==> config.mk <==
export PLATFORM = asap7
export DESIGN_NAME = data_mem_ctrl_flat
export DESIGN_NICKNAME = d
export VERILOG_FILES = /design/src/rtl/data_mem_if.sv /design/src/rtl/data_mem_ctrl.sv /design/src/flat_wrapper.sv
export SDC_FILE = /design/constraint.sdc
export NUM_CORES = 1
export LEC_CHECK = 0
export ABC_AREA = 1
export CAP_MARGIN = 20
export CORE_MARGIN = 0.75
export CORE_UTILIZATION = 40
export CORNER = TC
export DETAILED_ROUTE_END_ITERATION = 10
export DONT_BUFFER_PORTS = 1
export MAX_ROUTING_LAYER = M5
export PLACE_DENSITY_LB_ADDON = 0.1
export SYNTH_ARGS = -nofsm -noshare
export SYNTH_HDL_FRONTEND = slang
export SYNTH_SLANG_ARGS = --single-unit
==> constraint.sdc <==
# times in ps, capacitances in fF
create_clock -name clk -period 735 [get_ports clk]
set_clock_uncertainty 5 [all_clocks]
set_input_delay 110.25 -clock clk [delete_from_list [all_inputs] [get_ports clk]]
set_output_delay 110.25 -clock clk [all_outputs]
set_load 10 [all_outputs]
==> src/rtl/data_mem_if.sv <==
// data_mem_if: CPU-side request/response handshake of the data memory controller.
interface data_mem_if;
  logic        req_valid;
  logic        req_ready;
  logic [2:0]  req_ldst;
  logic [31:0] req_addr;
  logic [31:0] req_wdata;
  logic        resp_valid;
  logic [31:0] resp_rdata;
  logic        resp_err;
  modport master(output req_valid, req_ldst, req_addr, req_wdata, input req_ready, resp_valid, resp_rdata, resp_err);
  modport slave(input req_valid, req_ldst, req_addr, req_wdata, output req_ready, resp_valid, resp_rdata, resp_err);
endinterface

==> src/rtl/data_mem_ctrl.sv <==
// data_mem_ctrl: load/store sequencer for a single-port BRAM plus switch/LED MMIO registers.
module data_mem_ctrl #(
  parameter int          ADDR_W    = 14,
  parameter logic [31:0] MMIO_BASE = 32'hFFFF_FF00,
  parameter int          SW_W      = 8,
  parameter int          LED_W     = 32
) (
  input  logic              clk,
  input  logic              rst,
  data_mem_if.slave         bus,
  output logic [ADDR_W-1:0] mem_addr,
  output logic              mem_we,
  output logic [31:0]       mem_wdata,
  input  logic [31:0]       mem_rdata,
  input  logic [SW_W-1:0]   switches,
  output logic [LED_W-1:0]  led_out
);
  typedef enum logic [1:0] {IDLE, RD, WR, RESP} state_t;
  state_t state;
  logic [2:0] l_ldst;
  logic [1:0] l_off;
  logic [ADDR_W-1:0] l_waddr;
  logic [31:0] l_wdata;
  logic late;
  logic [SW_W-1:0] sw_meta, sw_sync;
  logic [31:0] a, mmio_word;
  logic [29:0] mmio_idx;
  logic is_st, is_half, is_word, misal, is_mmio, in_bram, mmio_sw, mmio_led, acc_err;
  function automatic logic [31:0] extract(input logic [2:0] l, input logic [1:0] o, input logic [31:0] w);
    logic [7:0] b;
    logic [15:0] h;
    b = 8'(w >> {o, 3'b000});
    h = o[1] ? w[31:16] : w[15:0];
    return l == 3'd0 ? {{24{b[7]}}, b} : l == 3'd1 ? {{16{h[15]}}, h} :
           l == 3'd3 ? {24'd0, b} : l == 3'd4 ? {16'd0, h} : w;
  endfunction
  function automatic logic [31:0] merge(input logic [2:0] l, input logic [1:0] o, input logic [31:0] old, input logic [31:0] wd);
    logic [31:0] m, d;
    m = l == 3'd5 ? 32'hff << {o, 3'b000} : l == 3'd6 ? (o[1] ? 32'hffff_0000 : 32'h0000_ffff) : 32'hffff_ffff;
    d = l == 3'd5 ? {4{wd[7:0]}} : l == 3'd6 ? {2{wd[15:0]}} : wd;
    return (old & ~m) | (d & m);
  endfunction
  assign a         = bus.req_addr;
  assign is_st     = bus.req_ldst >= 3'd5;
  assign is_half   = bus.req_ldst == 3'd1 || bus.req_ldst == 3'd4 || bus.req_ldst == 3'd6;
  assign is_word   = bus.req_ldst == 3'd2 || bus.req_ldst == 3'd7;
  assign misal     = (is_half && a[0]) || (is_word && a[1:0] != 2'b00);
  assign is_mmio   = a >= MMIO_BASE;
  assign mmio_idx  = a[31:2] - MMIO_BASE[31:2];
  assign mmio_sw   = mmio_idx == 30'd0;
  assign mmio_led  = mmio_idx == 30'd1;
  assign in_bram   = (a >> (ADDR_W + 2)) == 32'd0;
  assign acc_err   = misal || (is_mmio ? !(mmio_sw || mmio_led) : !in_bram);
  assign mmio_word = mmio_led ? 32'(led_out) : 32'(sw_sync);
  assign bus.req_ready = state == IDLE;
  // Drive the request address straight through in IDLE so the BRAM read launches on the acceptance edge.
  assign mem_addr  = state == IDLE ? a[ADDR_W+1:2] : l_waddr;
  always_ff @(posedge clk or posedge rst)
    if (rst) begin
      state          <= IDLE;
      l_ldst         <= '0;
      l_off          <= '0;
      l_waddr        <= '0;
      l_wdata        <= '0;
      late           <= 1'b0;
      sw_meta        <= '0;
      sw_sync        <= '0;
      mem_we         <= 1'b0;
      mem_wdata      <= '0;
      led_out        <= '0;
      bus.resp_valid <= 1'b0;
      bus.resp_rdata <= '0;
      bus.resp_err   <= 1'b0;
    end else begin
      bus.resp_valid <= 1'b0;
      sw_meta        <= switches;
      sw_sync        <= sw_meta;
      case (state)
        IDLE: if (bus.req_valid) begin
          l_ldst  <= bus.req_ldst;
          l_off   <= a[1:0];
          l_waddr <= a[ADDR_W+1:2];
          l_wdata <= bus.req_wdata;
          // MMIO and error replies are ready now but held one cycle to match the BRAM load latency.
          if (acc_err || is_mmio) begin
            state          <= RESP;
            late           <= 1'b1;
            bus.resp_err   <= acc_err;
            bus.resp_rdata <= (acc_err || is_st) ? 32'd0 : extract(bus.req_ldst, a[1:0], mmio_word);
            if (!acc_err && is_st && mmio_led) led_out <= LED_W'(merge(bus.req_ldst, a[1:0], 32'(led_out), bus.req_wdata));
          end else begin
            state     <= bus.req_ldst == 3'd7 ? WR : RD;
            mem_we    <= bus.req_ldst == 3'd7;
            mem_wdata <= bus.req_wdata;
          end
        end
        RD: if (l_ldst >= 3'd5) begin
          state     <= WR;
          mem_we    <= 1'b1;
          mem_wdata <= merge(l_ldst, l_off, mem_rdata, l_wdata);
        end else begin
          state          <= RESP;
          bus.resp_valid <= 1'b1;
          bus.resp_err   <= 1'b0;
          bus.resp_rdata <= extract(l_ldst, l_off, mem_rdata);
        end
        WR: begin
          state          <= RESP;
          mem_we         <= 1'b0;
          bus.resp_valid <= 1'b1;
          bus.resp_err   <= 1'b0;
          bus.resp_rdata <= '0;
        end
        default: begin
          state          <= IDLE;
          bus.resp_valid <= late;
          late           <= 1'b0;
        end
      endcase
    end
endmodule

==> src/flat_wrapper.sv <==
// flat-port wrapper written by rule: the top's interface ports become plain ports
module data_mem_ctrl_flat 
#(
  parameter int          ADDR_W    = 14,
  parameter logic [31:0] MMIO_BASE = 32'hFFFF_FF00,
  parameter int          SW_W      = 8,
  parameter int          LED_W     = 32
)
  (clk, rst, mem_addr, mem_we, mem_wdata, mem_rdata, switches, led_out, bus_req_valid, bus_req_ldst, bus_req_addr, bus_req_wdata, bus_req_ready, bus_resp_valid, bus_resp_rdata, bus_resp_err);
  data_mem_if bus_i ();
  input  logic clk;
  input  logic rst;
  output logic [ADDR_W-1:0] mem_addr;
  output logic mem_we;
  output logic [31:0] mem_wdata;
  input  logic [31:0] mem_rdata;
  input  logic [SW_W-1:0] switches;
  output logic [LED_W-1:0] led_out;
  input wire logic [$bits(bus_i.req_valid)-1:0] bus_req_valid;
  input wire logic [$bits(bus_i.req_ldst)-1:0] bus_req_ldst;
  input wire logic [$bits(bus_i.req_addr)-1:0] bus_req_addr;
  input wire logic [$bits(bus_i.req_wdata)-1:0] bus_req_wdata;
  output wire logic [$bits(bus_i.req_ready)-1:0] bus_req_ready;
  output wire logic [$bits(bus_i.resp_valid)-1:0] bus_resp_valid;
  output wire logic [$bits(bus_i.resp_rdata)-1:0] bus_resp_rdata;
  output wire logic [$bits(bus_i.resp_err)-1:0] bus_resp_err;
  assign bus_i.req_valid = bus_req_valid;
  assign bus_i.req_ldst = bus_req_ldst;
  assign bus_i.req_addr = bus_req_addr;
  assign bus_i.req_wdata = bus_req_wdata;
  assign bus_req_ready = bus_i.req_ready;
  assign bus_resp_valid = bus_i.resp_valid;
  assign bus_resp_rdata = bus_i.resp_rdata;
  assign bus_resp_err = bus_i.resp_err;
  data_mem_ctrl #(.ADDR_W(ADDR_W), .MMIO_BASE(MMIO_BASE), .SW_W(SW_W), .LED_W(LED_W)) u_core (.clk(clk), .rst(rst), .bus(bus_i), .mem_addr(mem_addr), .mem_we(mem_we), .mem_wdata(mem_wdata), .mem_rdata(mem_rdata), .switches(switches), .led_out(led_out));
endmodule
# --- Word level (Yosys, flattened, before mapping) ---
# Index checks and enable logic that the tools add are counted.
word_totals:
  regBits: 169
  out_inout_bits: 114
op_classes:
  addsub: 1
  magnitude_cmp: 3
  n_eq_ne: 20
  shifts: 4
  muxes: 50
  bitwise: 9
  n_reduce_logical: 30
ops:
  columns: ["op", "count"]
  rows:
  - ["2-to-1 mux 32 bit", 26]
  - ["AND 32 bit", 4]
  - ["case mux 32 bit (3 select lines)", 1]
  - ["inverter 32 bit", 2]
  - ["bitwise OR 32 bit", 2]
  - ["case mux 32 bit (2 select lines)", 1]
  - ["<< shifter 8 x 5 -> 32 bit, first input constant", 2]
  - [">> shifter 32 x 5 -> 8 bit", 2]
  - ["greater-or-equal comparator 32 bit, second input constant", 1]
  - ["zero test 32 bit", 1]
  - ["2-to-1 mux 16 bit", 2]
  - ["equality test 30 x 1 -> 1 bit, second input constant", 1]
  - ["zero test 30 bit", 1]
  - ["subtractor 30 bit, second input constant", 1]
  - ["equality test 3 bit, second input constant", 7]
  - ["AND reduction 4 bit", 4]
  - ["2-to-1 mux 14 bit", 1]
  - ["2-to-1 mux 1 bit", 11]
  - ["equality test 3 x 2 -> 1 bit, second input constant", 3]
  - ["case mux 1 bit (3 select lines)", 3]
  - ["logical OR 1 bit", 8]
  - ["equality test 3 x 1 -> 1 bit, second input constant", 2]
  - ["greater-or-equal comparator 3 bit, second input constant", 2]
  - ["zero test 3 bit", 2]
  - ["other kinds (16)", 27]

# --- Depth between registers and ports, before layout ---
# Gate-level depths: netlist of the first run.
logic_depth:
  depth_word: 12
  ltp_mapped: 21
  depth_no_buf: 18

# --- Worst setup path before layout of the first run ---
# No wires, ideal clock.
synth_path:
  path_kind: "input to register"
  startpoint: "input bus_req_addr[12]"
  endpoint: "register u_core.mem_wdata[1]"
  t_arrival_ps: 522.4
  t_required_ps: 703.2
  path_slack_ps: 180.8
  stages: 19
  path_buffers: 3
  path_cell_list: "BUFx4f -> NAND2x2 -> NOR2x2 -> NAND2x2 -> NOR2x2 -> XOR2x2 -> NOR2x1 -> NAND2x1 -> NOR2x1 -> NAND2x2 -> NOR2x1 -> OA211x2 -> BUFx3 -> NAND2x2 -> AOI21x1 -> NAND2x2 -> BUFx4f -> NAND2x1 -> OAI21x1"
synth_between:
  elab_chain_cells: 9
  elab_cells_between_ends: 11
  classes_between: "add/sub: 1; order compare: 1; eq/ne: 2; mux: 1; reduce/logical: 6"
synth_lines:
  columns: ["item", "line", "text"]
  rows:
  - ["start: declaration", "flat_wrapper.sv:21", "input wire logic [$bits(bus_i.req_addr)-1:0] bus_req_addr;"]
  - ["subtractor 30 bit", "data_mem_ctrl.sv:49", "assign mmio_idx = a[31:2] - MMIO_BASE[31:2];"]
  - ["equality test 30 x 1 -> 1 bit or zero test 30 bit (tied branches)", "data_mem_ctrl.sv:51, data_mem_ctrl.sv:50", null]
  - ["logical OR 1 bit", "data_mem_ctrl.sv:53", "assign acc_err = misal || (is_mmio ? !(mmio_sw || mmio_led) : !in_bram);"]
  - ["zero test 1 bit", "data_mem_ctrl.sv:53", null]
  - ["2-to-1 mux 1 bit", "data_mem_ctrl.sv:53", null]
  - ["logical OR 1 bit", "data_mem_ctrl.sv:53", null]
  - ["logical OR 1 bit *", "data_mem_ctrl.sv:85", "if (acc_err || is_mmio) begin"]
  - ["inequality test 2 bit (no line) *", null, null]
  - ["AND reduction 4 bit (no line) *", null, null]
  - ["end signal: assignment", "data_mem_ctrl.sv:94", "mem_wdata <= bus.req_wdata;"]
  - ["end signal: assignment", "data_mem_ctrl.sv:100", "mem_wdata <= merge(l_ldst, l_off, mem_rdata, l_wdata);"]
  - ["end: declaration", "data_mem_ctrl.sv:13", "output logic [31:0] mem_wdata,"]
# Mark *: on every way between the ends. The rest lies on a longest branch, timed or not.
# A chain may end at the register's enable or synchronous reset.

# --- Worst setup path after layout of the first run ---
layout_path:
  startpoint: "input bus_req_addr[8]"
  endpoint: "register u_core.mem_wdata[21]"
# Same word-level chain as after synthesis.

==> metrics.cfg, run 1 <==
[status]
status=finished clean

[drt]
viasPerCell=7.71
avgRoutedWirePerCell_um=3.00
drc=0
ant_nets=0
wirelength_um=6070
drt_first_pass_iters=4
drt_iter0_markers=331
via_count=15600

[grt]
overflow=0
grt_pass1_vias=13500
grtUsageTotal=0.163
grt_first_pass_wirelength_um=8670
grt_max_degree=123

[cts]
cts_tree=done
cts_resized=0
clkTransAtPathRegs_ps=15
cts_buffers=17
clk_path_buf_depth=2
htreeDepth=4
cts_sinks=169
insertion_delay_ps=86
clockRootBuffer=BUFx8
holdBufCountCts=0
postCtsSetupRepairBufs=0

[sta]
max_freq_ghz=1.82
fin_ws_ps=187
tns_ps=0
rsz0062_at_grt=false
final-hold-violation-count=0
finalCritPeriodShare=0.746
tightest_slew_ps=282
drv_slew=0
setup-violations-final=0
post-route-min-period_ps=548
maxSlewHeadroom=0.118

[worst_setup_path]
crit_start=bus_req_addr[8]
start_kind=primary input
end_kind=register
worstPathRequired_ps=783
rrSetupSlack_ps=191
worstPathCellList=NAND2x2, NOR2x2, NAND2x2, NOR2x2, XOR2x2, NOR2x1, NAND2x1, NOR2x1, NAND2x2, NOR2x1, OA211x2, NAND2x2, AOI21x1, NAND2x2, BUFx6f, NAND2x1, OAI21x1
crit_fanout=30
cp_common_cell=NAND2x2
worstPathArrival_ps=596
crit_slowest_cell=NAND2x2
critPathMaxStageDelay_ps=58
r2r-start=u_core.l_ldst[2]$_DFFE_PP0P_
crit_type=in2reg

[logic_synthesis]
synthCells=1736
yosysUniqueCellTypes=37
yosys_register_bits=169
synth_top_area_frac=0.313
synth_area_um2=204
synth_top_area_cell=DFFASRHQNx1
yosysWarningCount=1
synthTopCellsByArea=DFFASRHQNx1 (31%), NOR2x1 (9.6%), NAND2x1 (9.2%), AO21x1 (8.5%), AOI21x1 (6.4%)
yosysSeqAreaShare=0.313
avgSynthCellArea_um2=0.118

[floorplan]
start_util=0.404
die_y_um=24.1
num_rows=83
die_x_um=24.1
die_area_um2=581
core_um2=506
io_pins=224

[layout]
areaGrowthSynthToFinish_pct=7.54
n_antenna_cell=0
final_area_um2=220
finalNetCount=1956
layout-drive-gt1-share=0.114

[min_path]
hp-start=switches[4]
hold_path_class=in2reg

[power]
peakVddDrop_mv=2.69
sw_frac_of_total=0.517
power_frac_seq=0.237
intPower_uw=939
combPwrFrac=0.599
p_leak_uw=0.145
p_switching_uw=1000
power_frac_clock=0.164
pwr_density_cell_nw_per_um2=8840

[place]
dp_hpwl_um=4840
routabilityCongestion=0.655
placed_area_um2=211
port_buffers=0
pre_cts_slack_ps=113

[run]
maxCapViolCount=0

-- critical path: cells and delay by family --
kind,cells,cell delay (ps)
and+or+nand+nor,12,285
xor gates and xnor gates,1,43
buffers and inverters,1,49
AOI/OAI and AO/OA,3,83
-- through the flow --
stage	utilization	hold slack, ps	power, µW	cells
6_report	0.435	7.35	1940	2025
5_1_grt	0.435	0.958	2010	2025
4_1_cts	0.435	1.67	1950	2025
3_5_place_dp	0.418	42.6	1630	1993
3_3_place_gp	0.418	42.1	1620	1993
2_1_floorplan	-	41.6	1530	1904
-- power by group through the flow --
| stage | Combinational [µW] | Sequential [µW] | Clock [µW] |
|---|---|---|---|
| after floorplan | 1070 | 456 | 0 |
| after global placement | 1160 | 466 | 0 |
| after detailed placement | 1160 | 466 | 0 |
| after CTS | 1160 | 462 | 322 |
| after global routing | 1210 | 468 | 331 |
| final | 1160 | 461 | 318 |
-- layer usage --
layer,vias up,part of all wire,routed length [µm],GRT usage
M1,5738,-,-,-
M2,8712,0.38,2290,0.281
M3,954,0.46,2800,0.238
M4,205,0.10,630,0.0465
M5,0,0.057,348,0.0493
M6,0,0,0,-
M7,-,0,0,-
-- area by class of cell --
type / instances / area (µm²)
fillers: 2763 / 286
flip-flops and latches: 169 / 64.1
repair buffers: 21 / 2.13
multi-input cells: 1227 / 122
clock buffers: 18 / 5.51
well taps: 166 / 4.84
clock inverters: 14 / 3.16
inverters: 241 / 10.6
tie cells: 169 / 7.39
-- cells in the mapped netlist, drive strengths merged --
cell       number
OR5             3
AND3           41
XNOR2           3
AO221          11
TIEHI           1
OR3            70
DFFASRHQN     169
AO22           22
NOR3            9
AND2           59
NAND2         226
XOR2            7
NOR2          228
AOI221          3
AO31            1
OR2             8
INV           241
AOI21         112
OR4             6
NAND3          14
BUF            98
OAI22           5
AND4            8
OA211          11
AO32            2
AOI22          16
AO21          199
OAI21         111
OA22            7
OA21           45
-- worst paths after layout --
kind,to,cells after the start
min,u_core.sw_meta[4]$_DFF_PP0_,0
max in group asynchronous,u_core.bus.resp_rdata[5]$_DFFE_PP0P_,2
max,u_core.mem_wdata[21]$_DFFE_PP0P_,17
min reg2reg,u_core.sw_sync[7]$_DFF_PP0_,1
max reg2reg,u_core.mem_wdata[15]$_DFFE_PP0P_,8
min in group asynchronous,u_core.mem_wdata[9]$_DFFE_PP0P_,1
-- placed cells by master, fill, tap and decap left out, types with 17 or more instances in the layout --
| master | synthesis | final |
|---|---|---|
| AOI21x1 | 112 | 112 |
| AO22x1 | 22 | 22 |
| AO21x1 | 199 | 199 |
| OR3x1 | 70 | 70 |
| NOR2x1 | 224 | 224 |
| OAI21x1 | 111 | 111 |
| OA21x2 | 45 | 45 |
| AND2x2 | 59 | 59 |
| DFFASRHQNx1 | 169 | 169 |
| TIEHIx1 | 1 | 169 |
| BUFx3 | 11 | 17 |
| INVx1 | 239 | 237 |
| AND3x1 | 41 | 41 |
| NAND2x1 | 215 | 215 |
-- state kept, by name (all words and copies together), names as in the netlist, 2 cells and up --
signal / flops
u_core.bus.resp_rdata: 32
u_core.l_ldst: 3
u_core.l_off: 2
u_core.l_waddr: 14
u_core.l_wdata: 32
u_core.led_out: 32
u_core.mem_wdata: 32
u_core.state: 2
u_core.sw_meta: 8
u_core.sw_sync: 8
-- kinds of logic (layout without fill, tap and decap cells) --
family / after synthesis / in the layout / synth area share
other: 1 / 169 / 0.000214
xor gates and xnor gates: 10 / 10 / 0.00791
buffers and inverters: 339 / 294 / 0.0890
and+or+nand+nor: 672 / 672 / 0.301
DFF: 169 / 169 / 0.313
AOI/OAI and AO/OA: 545 / 545 / 0.288
No activity file was read; power rests on OpenSTA's default activity.
==> inputs of run 2 (changes only) <==
- clock period: 735 -> 480 ps (I/O delays scaled with it)
==> metrics.cfg, run 2 (synthesis gave the netlist of run 1 again) <==
[cts]
cts_tree=done  ; unchanged
insertion_delay_ps=82  ; was 86 ps
clk_path_buf_depth=2  ; unchanged
cts_buffers=17  ; unchanged
cts_resized=0  ; unchanged
clockRootBuffer=BUFx8  ; unchanged
clkTransAtPathRegs_ps=16  ; was 15 ps
cts_sinks=169  ; unchanged
htreeDepth=4  ; unchanged

[sta]
maxSlewHeadroom=0.264  ; was 0.118
finalCritPeriodShare=0.950
max_freq_ghz=2.19
setup-violations-final=0  ; unchanged
fin_ws_ps=23.9  ; was 187 ps
hold_slack_ps=4.49  ; was 7.35 ps
drv_slew=0  ; unchanged
post-route-min-period_ps=456
final-hold-violation-count=0  ; unchanged
tightest_slew_ps=236  ; was 282 ps
rsz0062_at_grt=false  ; unchanged
tns_ps=0  ; unchanged

[worst_setup_path]
crit_fanout=32  ; was 30
crit_end=mem_addr[8]  ; was u_core.mem_wdata[21]$_DFFE_PP0P_
critical-path-top-delay-family=simple AND/OR/NAND/NOR gates  ; unchanged
end_kind=primary output  ; was register
worstPathRequired_ps=403  ; was 783 ps
crit_start=u_core.state[1]$_DFFE_PP0P_  ; was bus_req_addr[8]
ff2ff_path_depth=11  ; was 8
crit_slowest_cell=AND2x2  ; was NAND2x2
worstSetupPathDepth=3  ; was 17
crit_type=reg2out  ; was in2reg
worstPathCellList=AND2x2, BUFx3, AO21x1  ; was NAND2x2, NOR2x2, NAND2x2, NOR2x2, XOR2x2, NOR2x1, NAND2x1, NOR2x1, NAND2x2, NOR2x1, OA211x2, NAND2x2, AOI21x1, NAND2x2, BUFx6f, NAND2x1, OAI21x1
rr_endpoint=u_core.mem_wdata[29]$_DFFE_PP0P_  ; was u_core.mem_wdata[15]$_DFFE_PP0P_
rrSetupSlack_ps=61  ; was 191 ps
cp_num_buf_inv=1  ; unchanged
start_kind=register  ; was primary input
worstPathArrival_ps=379  ; was 596 ps
critPathMaxStageDelay_ps=83  ; was 58 ps
r2r-start=u_core.l_ldst[2]$_DFFE_PP0P_  ; unchanged

[status]
status=finished clean  ; unchanged

[power]
pwr_density_cell_nw_per_um2=13100  ; was 8840 nW/µm²
peakVddDrop_mv=3.78  ; was 2.69 mV
p_switching_uw=1560  ; was 1000 µW
p_leak_uw=0.170  ; was 0.145 µW
sw_frac_of_total=0.504  ; was 0.517
power_frac_seq=0.229  ; was 0.237
combPwrFrac=0.618  ; was 0.599
power_frac_clock=0.153  ; was 0.164
power_uw=3090  ; was 1940 µW
intPower_uw=1530  ; was 939 µW

[floorplan]
start_util=0.404  ; unchanged
core_um2=506  ; unchanged
io_pins=224  ; unchanged
die_area_um2=581  ; unchanged
die_x_um=24.1  ; unchanged
die_y_um=24.1  ; unchanged
num_rows=83  ; unchanged

[place]
place_inst=2081  ; was 1,993
routabilityCongestion=0.666  ; was 0.655
port_buffers=0  ; unchanged
dp_hpwl_um=5000  ; was 4840 µm
pre_cts_slack_ps=-5.13  ; was 113 ps

[grt]
overflow=0  ; unchanged
grtUsageTotal=0.172  ; was 0.163
grt_first_pass_wirelength_um=9180  ; was 8670 µm
grt_max_degree=103  ; was 123
grt_pass1_vias=14400  ; was 13,500

[drt]
viasPerCell=7.53  ; was 7.71
via_count=16600  ; was 15,600
m4_length_um=620  ; was 630 µm
wl_m2_um=2380  ; was 2290 µm
drt_first_pass_iters=4  ; unchanged
avgRoutedWirePerCell_um=2.89  ; was 3.00 µm
wl_m3_um=2980  ; was 2800 µm
drc=0  ; unchanged
drt_iter0_markers=325  ; was 331
ant_nets=0  ; unchanged
wirelength_um=6360  ; was 6070 µm

[layout]
n_antenna_cell=0  ; unchanged
layout-drive-gt1-share=0.196  ; was 0.114
mostFrequentLayoutCells=INVx1 (237), NOR2x1 (219), NAND2x1 (209)  ; was INVx1 (237), NOR2x1 (224), NAND2x1 (215)
instances_no_fill=2200  ; was 2,025
finalNetCount=2131  ; was 1,956
areaGrowthSynthToFinish_pct=15.1  ; was 7.54%
final_common_cell=INVx1  ; unchanged

[min_path]
hold_path_class=in2reg  ; unchanged

[run]
maxCapViolCount=0  ; unchanged

==> run 2: cell count changes in the layout (fill, tap and decap cells not counted), sizes merged <==
cell / before / now
BUF: 39 / 216
CKINVDC: 7 / 3
INV: 248 / 250
==> run 2: per-layer routing <==
metal,up-vias,share of wire,global-route usage
M1,6089,-,-
M5,0,0.060,0.0537
M4,221,0.097,0.0445
M2,9173,0.37,0.297
M3,1072,0.47,0.253
M6,0,0,-
M7,-,0,-
==> run 2: power groups by stage <==
stage / Combinational (µW) / Clock, µW / Sequential [µW]
floorplan: 1690 / 0 / 699
global placement: 1880 / 0 / 715
detailed placement: 1890 / 0 / 716
CTS: 1910 / 477 / 708
global route: 1990 / 492 / 718
finish: 1910 / 472 / 708
==> run 2: final cells by class <==
cell class	instances	area [µm²]
fillers	2787	270
repair buffers	196	17.3
clock inverters	12	1.90
well taps	166	4.84
clock buffers	20	5.79
multi-input cells	1227	123
flip-flops and latches	169	64.1
inverters	241	10.6
tie cells	169	7.39
==> run 2: worst reg2reg max path, stage delays in order (launching register included) <==
cell         delay [ps]
DFFASRHQNx1          60
INVx1                41
AND3x1               39
BUFx3                36
NOR2x1               24
BUFx3                39
INVx1                60
AOI22x1              22
AO21x1               28
NAND2x1              10
AO22x1               33
OAI21x1              13
==> run 2: through the flow <==
stage,util,area [µm²]
floorplan,-,214
global placement,0.438,221
detailed placement,0.438,221
CTS,0.464,235
global route,0.465,235
finish,0.465,235
==> run 2: what timing repair did <==
| item | 4_1_cts | 5_1_grt |
|---|---|---|
| setup buffers | 0 | 0 |
| hold buffers | 77 | 10 |
| hold endpoints to repair | 101 | 10 |
==> run 2: how the worst min path moves through the flow <==
stage                                startpoint                              to  slack, ps  cells past startpoint
CTS                           bus_req_wdata[24]  u_core.l_wdata[24]$_DFFE_PP0P_        0.3                      2
floorplan           u_core.sw_meta[0]$_DFF_PP0_     u_core.sw_sync[0]$_DFF_PP0_         42                      1
finish                         bus_req_addr[14]  u_core.l_waddr[12]$_DFFE_PP0P_          4                      2
global route                   bus_req_addr[14]  u_core.l_waddr[12]$_DFFE_PP0P_        0.1                      2
global placement    u_core.sw_meta[3]$_DFF_PP0_     u_core.sw_sync[3]$_DFF_PP0_         42                      1
detailed placement  u_core.sw_meta[1]$_DFF_PP0_     u_core.sw_sync[1]$_DFF_PP0_         42                      1
==> inputs of run 3 (changes only) <==
- GPL_TIMING_DRIVEN: unset -> 0
==> metrics.cfg, run 3 (synthesis gave the netlist of run 1 again) <==
[layout]
multi_input_area_um2=124  ; was 123 µm²
final_area_um2=233  ; was 235 µm²
regArea_um2=64.1  ; unchanged
finalNetCount=2120  ; was 2,131
fillCellCount=2825  ; was 2,787
layout-drive-gt1-share=0.191  ; was 0.196
areaGrowthSynthToFinish_pct=14.2  ; was 15.1%
mostFrequentLayoutCells=INVx1 (237), NOR2x1 (219), NAND2x1 (209)  ; unchanged
n_antenna_cell=0  ; unchanged
final_util=0.462  ; was 0.465
final_common_cell=INVx1  ; unchanged

[worst_setup_path]
crit_type=reg2reg  ; was reg2out
rr_endpoint=u_core.mem_wdata[9]$_DFFE_PP0P_  ; was u_core.mem_wdata[29]$_DFFE_PP0P_
start_kind=register  ; unchanged
crit_fanout=10  ; was 32
crit_end=u_core.mem_wdata[9]$_DFFE_PP0P_  ; was mem_addr[8]
ff2ff_path_depth=10  ; was 11
r2r-start=u_core.l_ldst[2]$_DFFE_PP0P_  ; unchanged
end_kind=register  ; was primary output
rrSetupSlack_ps=12  ; was 61 ps
worstPathArrival_ps=524  ; was 379 ps
crit_start=u_core.l_ldst[2]$_DFFE_PP0P_  ; was u_core.state[1]$_DFFE_PP0P_
worstPathRequired_ps=536  ; was 403 ps

[grt]
grt_pass1_vias=14400  ; about the same
grt_first_pass_wirelength_um=9330  ; was 9180 µm
overflow=0  ; unchanged
grtUsageTotal=0.176  ; was 0.172
grt_max_degree=48  ; was 103

[cts]
insertion_delay_ps=83  ; was 82 ps
cts_buffers=17  ; unchanged
clockRootBuffer=BUFx8  ; unchanged
cts_tree=done  ; unchanged
clkTransAtPathRegs_ps=14  ; was 16 ps
clk_path_buf_depth=2  ; unchanged
cts_sinks=169  ; unchanged
htreeDepth=4  ; unchanged

[status]
status=finished clean  ; unchanged

[drt]
avgRoutedWirePerCell_um=2.99  ; was 2.89 µm
drt_iter0_markers=360  ; was 325
wl_m2_um=2420  ; was 2380 µm
wl_m3_um=3100  ; was 2980 µm
viasPerCell=7.60  ; was 7.53
m4_length_um=696  ; was 620 µm
drt_first_pass_iters=4  ; unchanged
ant_nets=0  ; unchanged
via_count=16600  ; about the same
drc=0  ; unchanged
wirelength_um=6540  ; was 6360 µm

[sta]
post-route-min-period_ps=468  ; was 456 ps
final-hold-violation-count=0  ; unchanged
finalCritPeriodShare=0.974  ; was 0.950
max_freq_ghz=2.14  ; was 2.19 GHz
rsz0062_at_grt=false  ; unchanged
tightest_slew_ps=154  ; was 236 ps
setup-violations-final=0  ; unchanged
maxSlewHeadroom=0.519  ; was 0.264
drv_slew=0  ; unchanged
tns_ps=0  ; unchanged
fin_ws_ps=12.4  ; was 23.9 ps

[floorplan]
die_x_um=24.1  ; unchanged
die_area_um2=581  ; unchanged
die_y_um=24.1  ; unchanged
num_rows=83  ; unchanged
core_um2=506  ; unchanged
start_util=0.404  ; unchanged
io_pins=224  ; unchanged

[place]
pre_cts_slack_ps=-78.2  ; was -5.13 ps
routabilityCongestion=0.667  ; was 0.666
port_buffers=0  ; unchanged
placed_area_um2=220  ; was 221 µm²
dp_hpwl_um=5200  ; was 5000 µm

[power]
power_frac_clock=0.149  ; was 0.153
peakVddDrop_mv=3.49  ; was 3.78 mV
sw_frac_of_total=0.508  ; was 0.504
p_leak_uw=0.163  ; was 0.170 µW
intPower_uw=1520  ; was 1530 µW
combPwrFrac=0.622  ; was 0.618
p_switching_uw=1570  ; was 1560 µW
power_frac_seq=0.228  ; was 0.229
pwr_density_cell_nw_per_um2=13300  ; was 13,100 nW/µm²

[min_path]
hold_path_class=in2reg  ; unchanged

[run]
maxCapViolCount=0  ; unchanged

[run 3: cell count changes in the layout (fill, tap and decap cells not counted), sizes merged]
cell,before,now
BUF,216,204
CKINVDC,3,2
NAND2,226,227
[run 3: metal layers]
layer	track usage	vias to the layer above	part of all wire
M6	-	0	0
M7	-	-	0
M5	0.0454	0	0.050
M4	0.0495	215	0.11
M1	-	6066	-
M3	0.267	1134	0.47
M2	0.300	9219	0.37
[run 3: worst min-delay path by stage]
stage / from / end / cells after the start
after detailed placement: u_core.sw_meta[0]$_DFF_PP0_ / u_core.sw_sync[0]$_DFF_PP0_ / 1
after global routing: bus_req_addr[5] / u_core.l_waddr[3]$_DFFE_PP0P_ / 2
after CTS: bus_req_addr[6] / u_core.l_waddr[4]$_DFFE_PP0P_ / 2
after global placement: u_core.sw_meta[0]$_DFF_PP0_ / u_core.sw_sync[0]$_DFF_PP0_ / 1
final: bus_req_addr[13] / u_core.l_waddr[11]$_DFFE_PP0P_ / 2
after floorplan: u_core.sw_meta[0]$_DFF_PP0_ / u_core.sw_sync[0]$_DFF_PP0_ / 1
[run 3: cell type report]
type                            instances  area share
Multi-Input combinational cell       1228       0.530
Sequential cell                       169       0.274
Inverter                              241      0.0456
Buffer                                 98      0.0354
Tie cell                              169      0.0317
Timing Repair Buffer                   86      0.0316
Clock buffer                           20      0.0248
Tap cell                              166      0.0207
Clock inverter                         11     0.00631
[run 3: through the flow]
step                instances  hold slack [ps]  power, µW
global placement         2070             41.9       2590
detailed placement       2073             42.2       2600
global route             2188           0.0421       3200
floorplan                1904             41.6       2390
CTS                      2181           0.0206       3080
finish                   2188             3.88       3100
[run 3: power groups by stage]
stage / clock network (µW) / registers, µW / logic (µW)
finish: 463 / 707 / 1930
CTS: 467 / 707 / 1910
global placement: 0 / 715 / 1880
detailed placement: 0 / 714 / 1890
floorplan: 0 / 699 / 1690
global route: 481 / 716 / 2000
[run 3: critical path: stages (launching register included)]
cell and delay [ps]:
DFFASRHQNx1 85, INVx2 37, AND3x1 32, BUFx2 35, NOR2x1 49, AO21x1 38
AO21x1 41, BUFx2 49, AO21x1 31, OA22x2 27, OAI21x1 13
[run 3: what timing repair did]
item                                    4_1_cts  5_1_grt
endpoints found under the setup margin        0       42
gates resized for setup                       0        2
hold endpoints to repair                    111        1
setup buffers                                 0        5
hold buffers                                 77        1
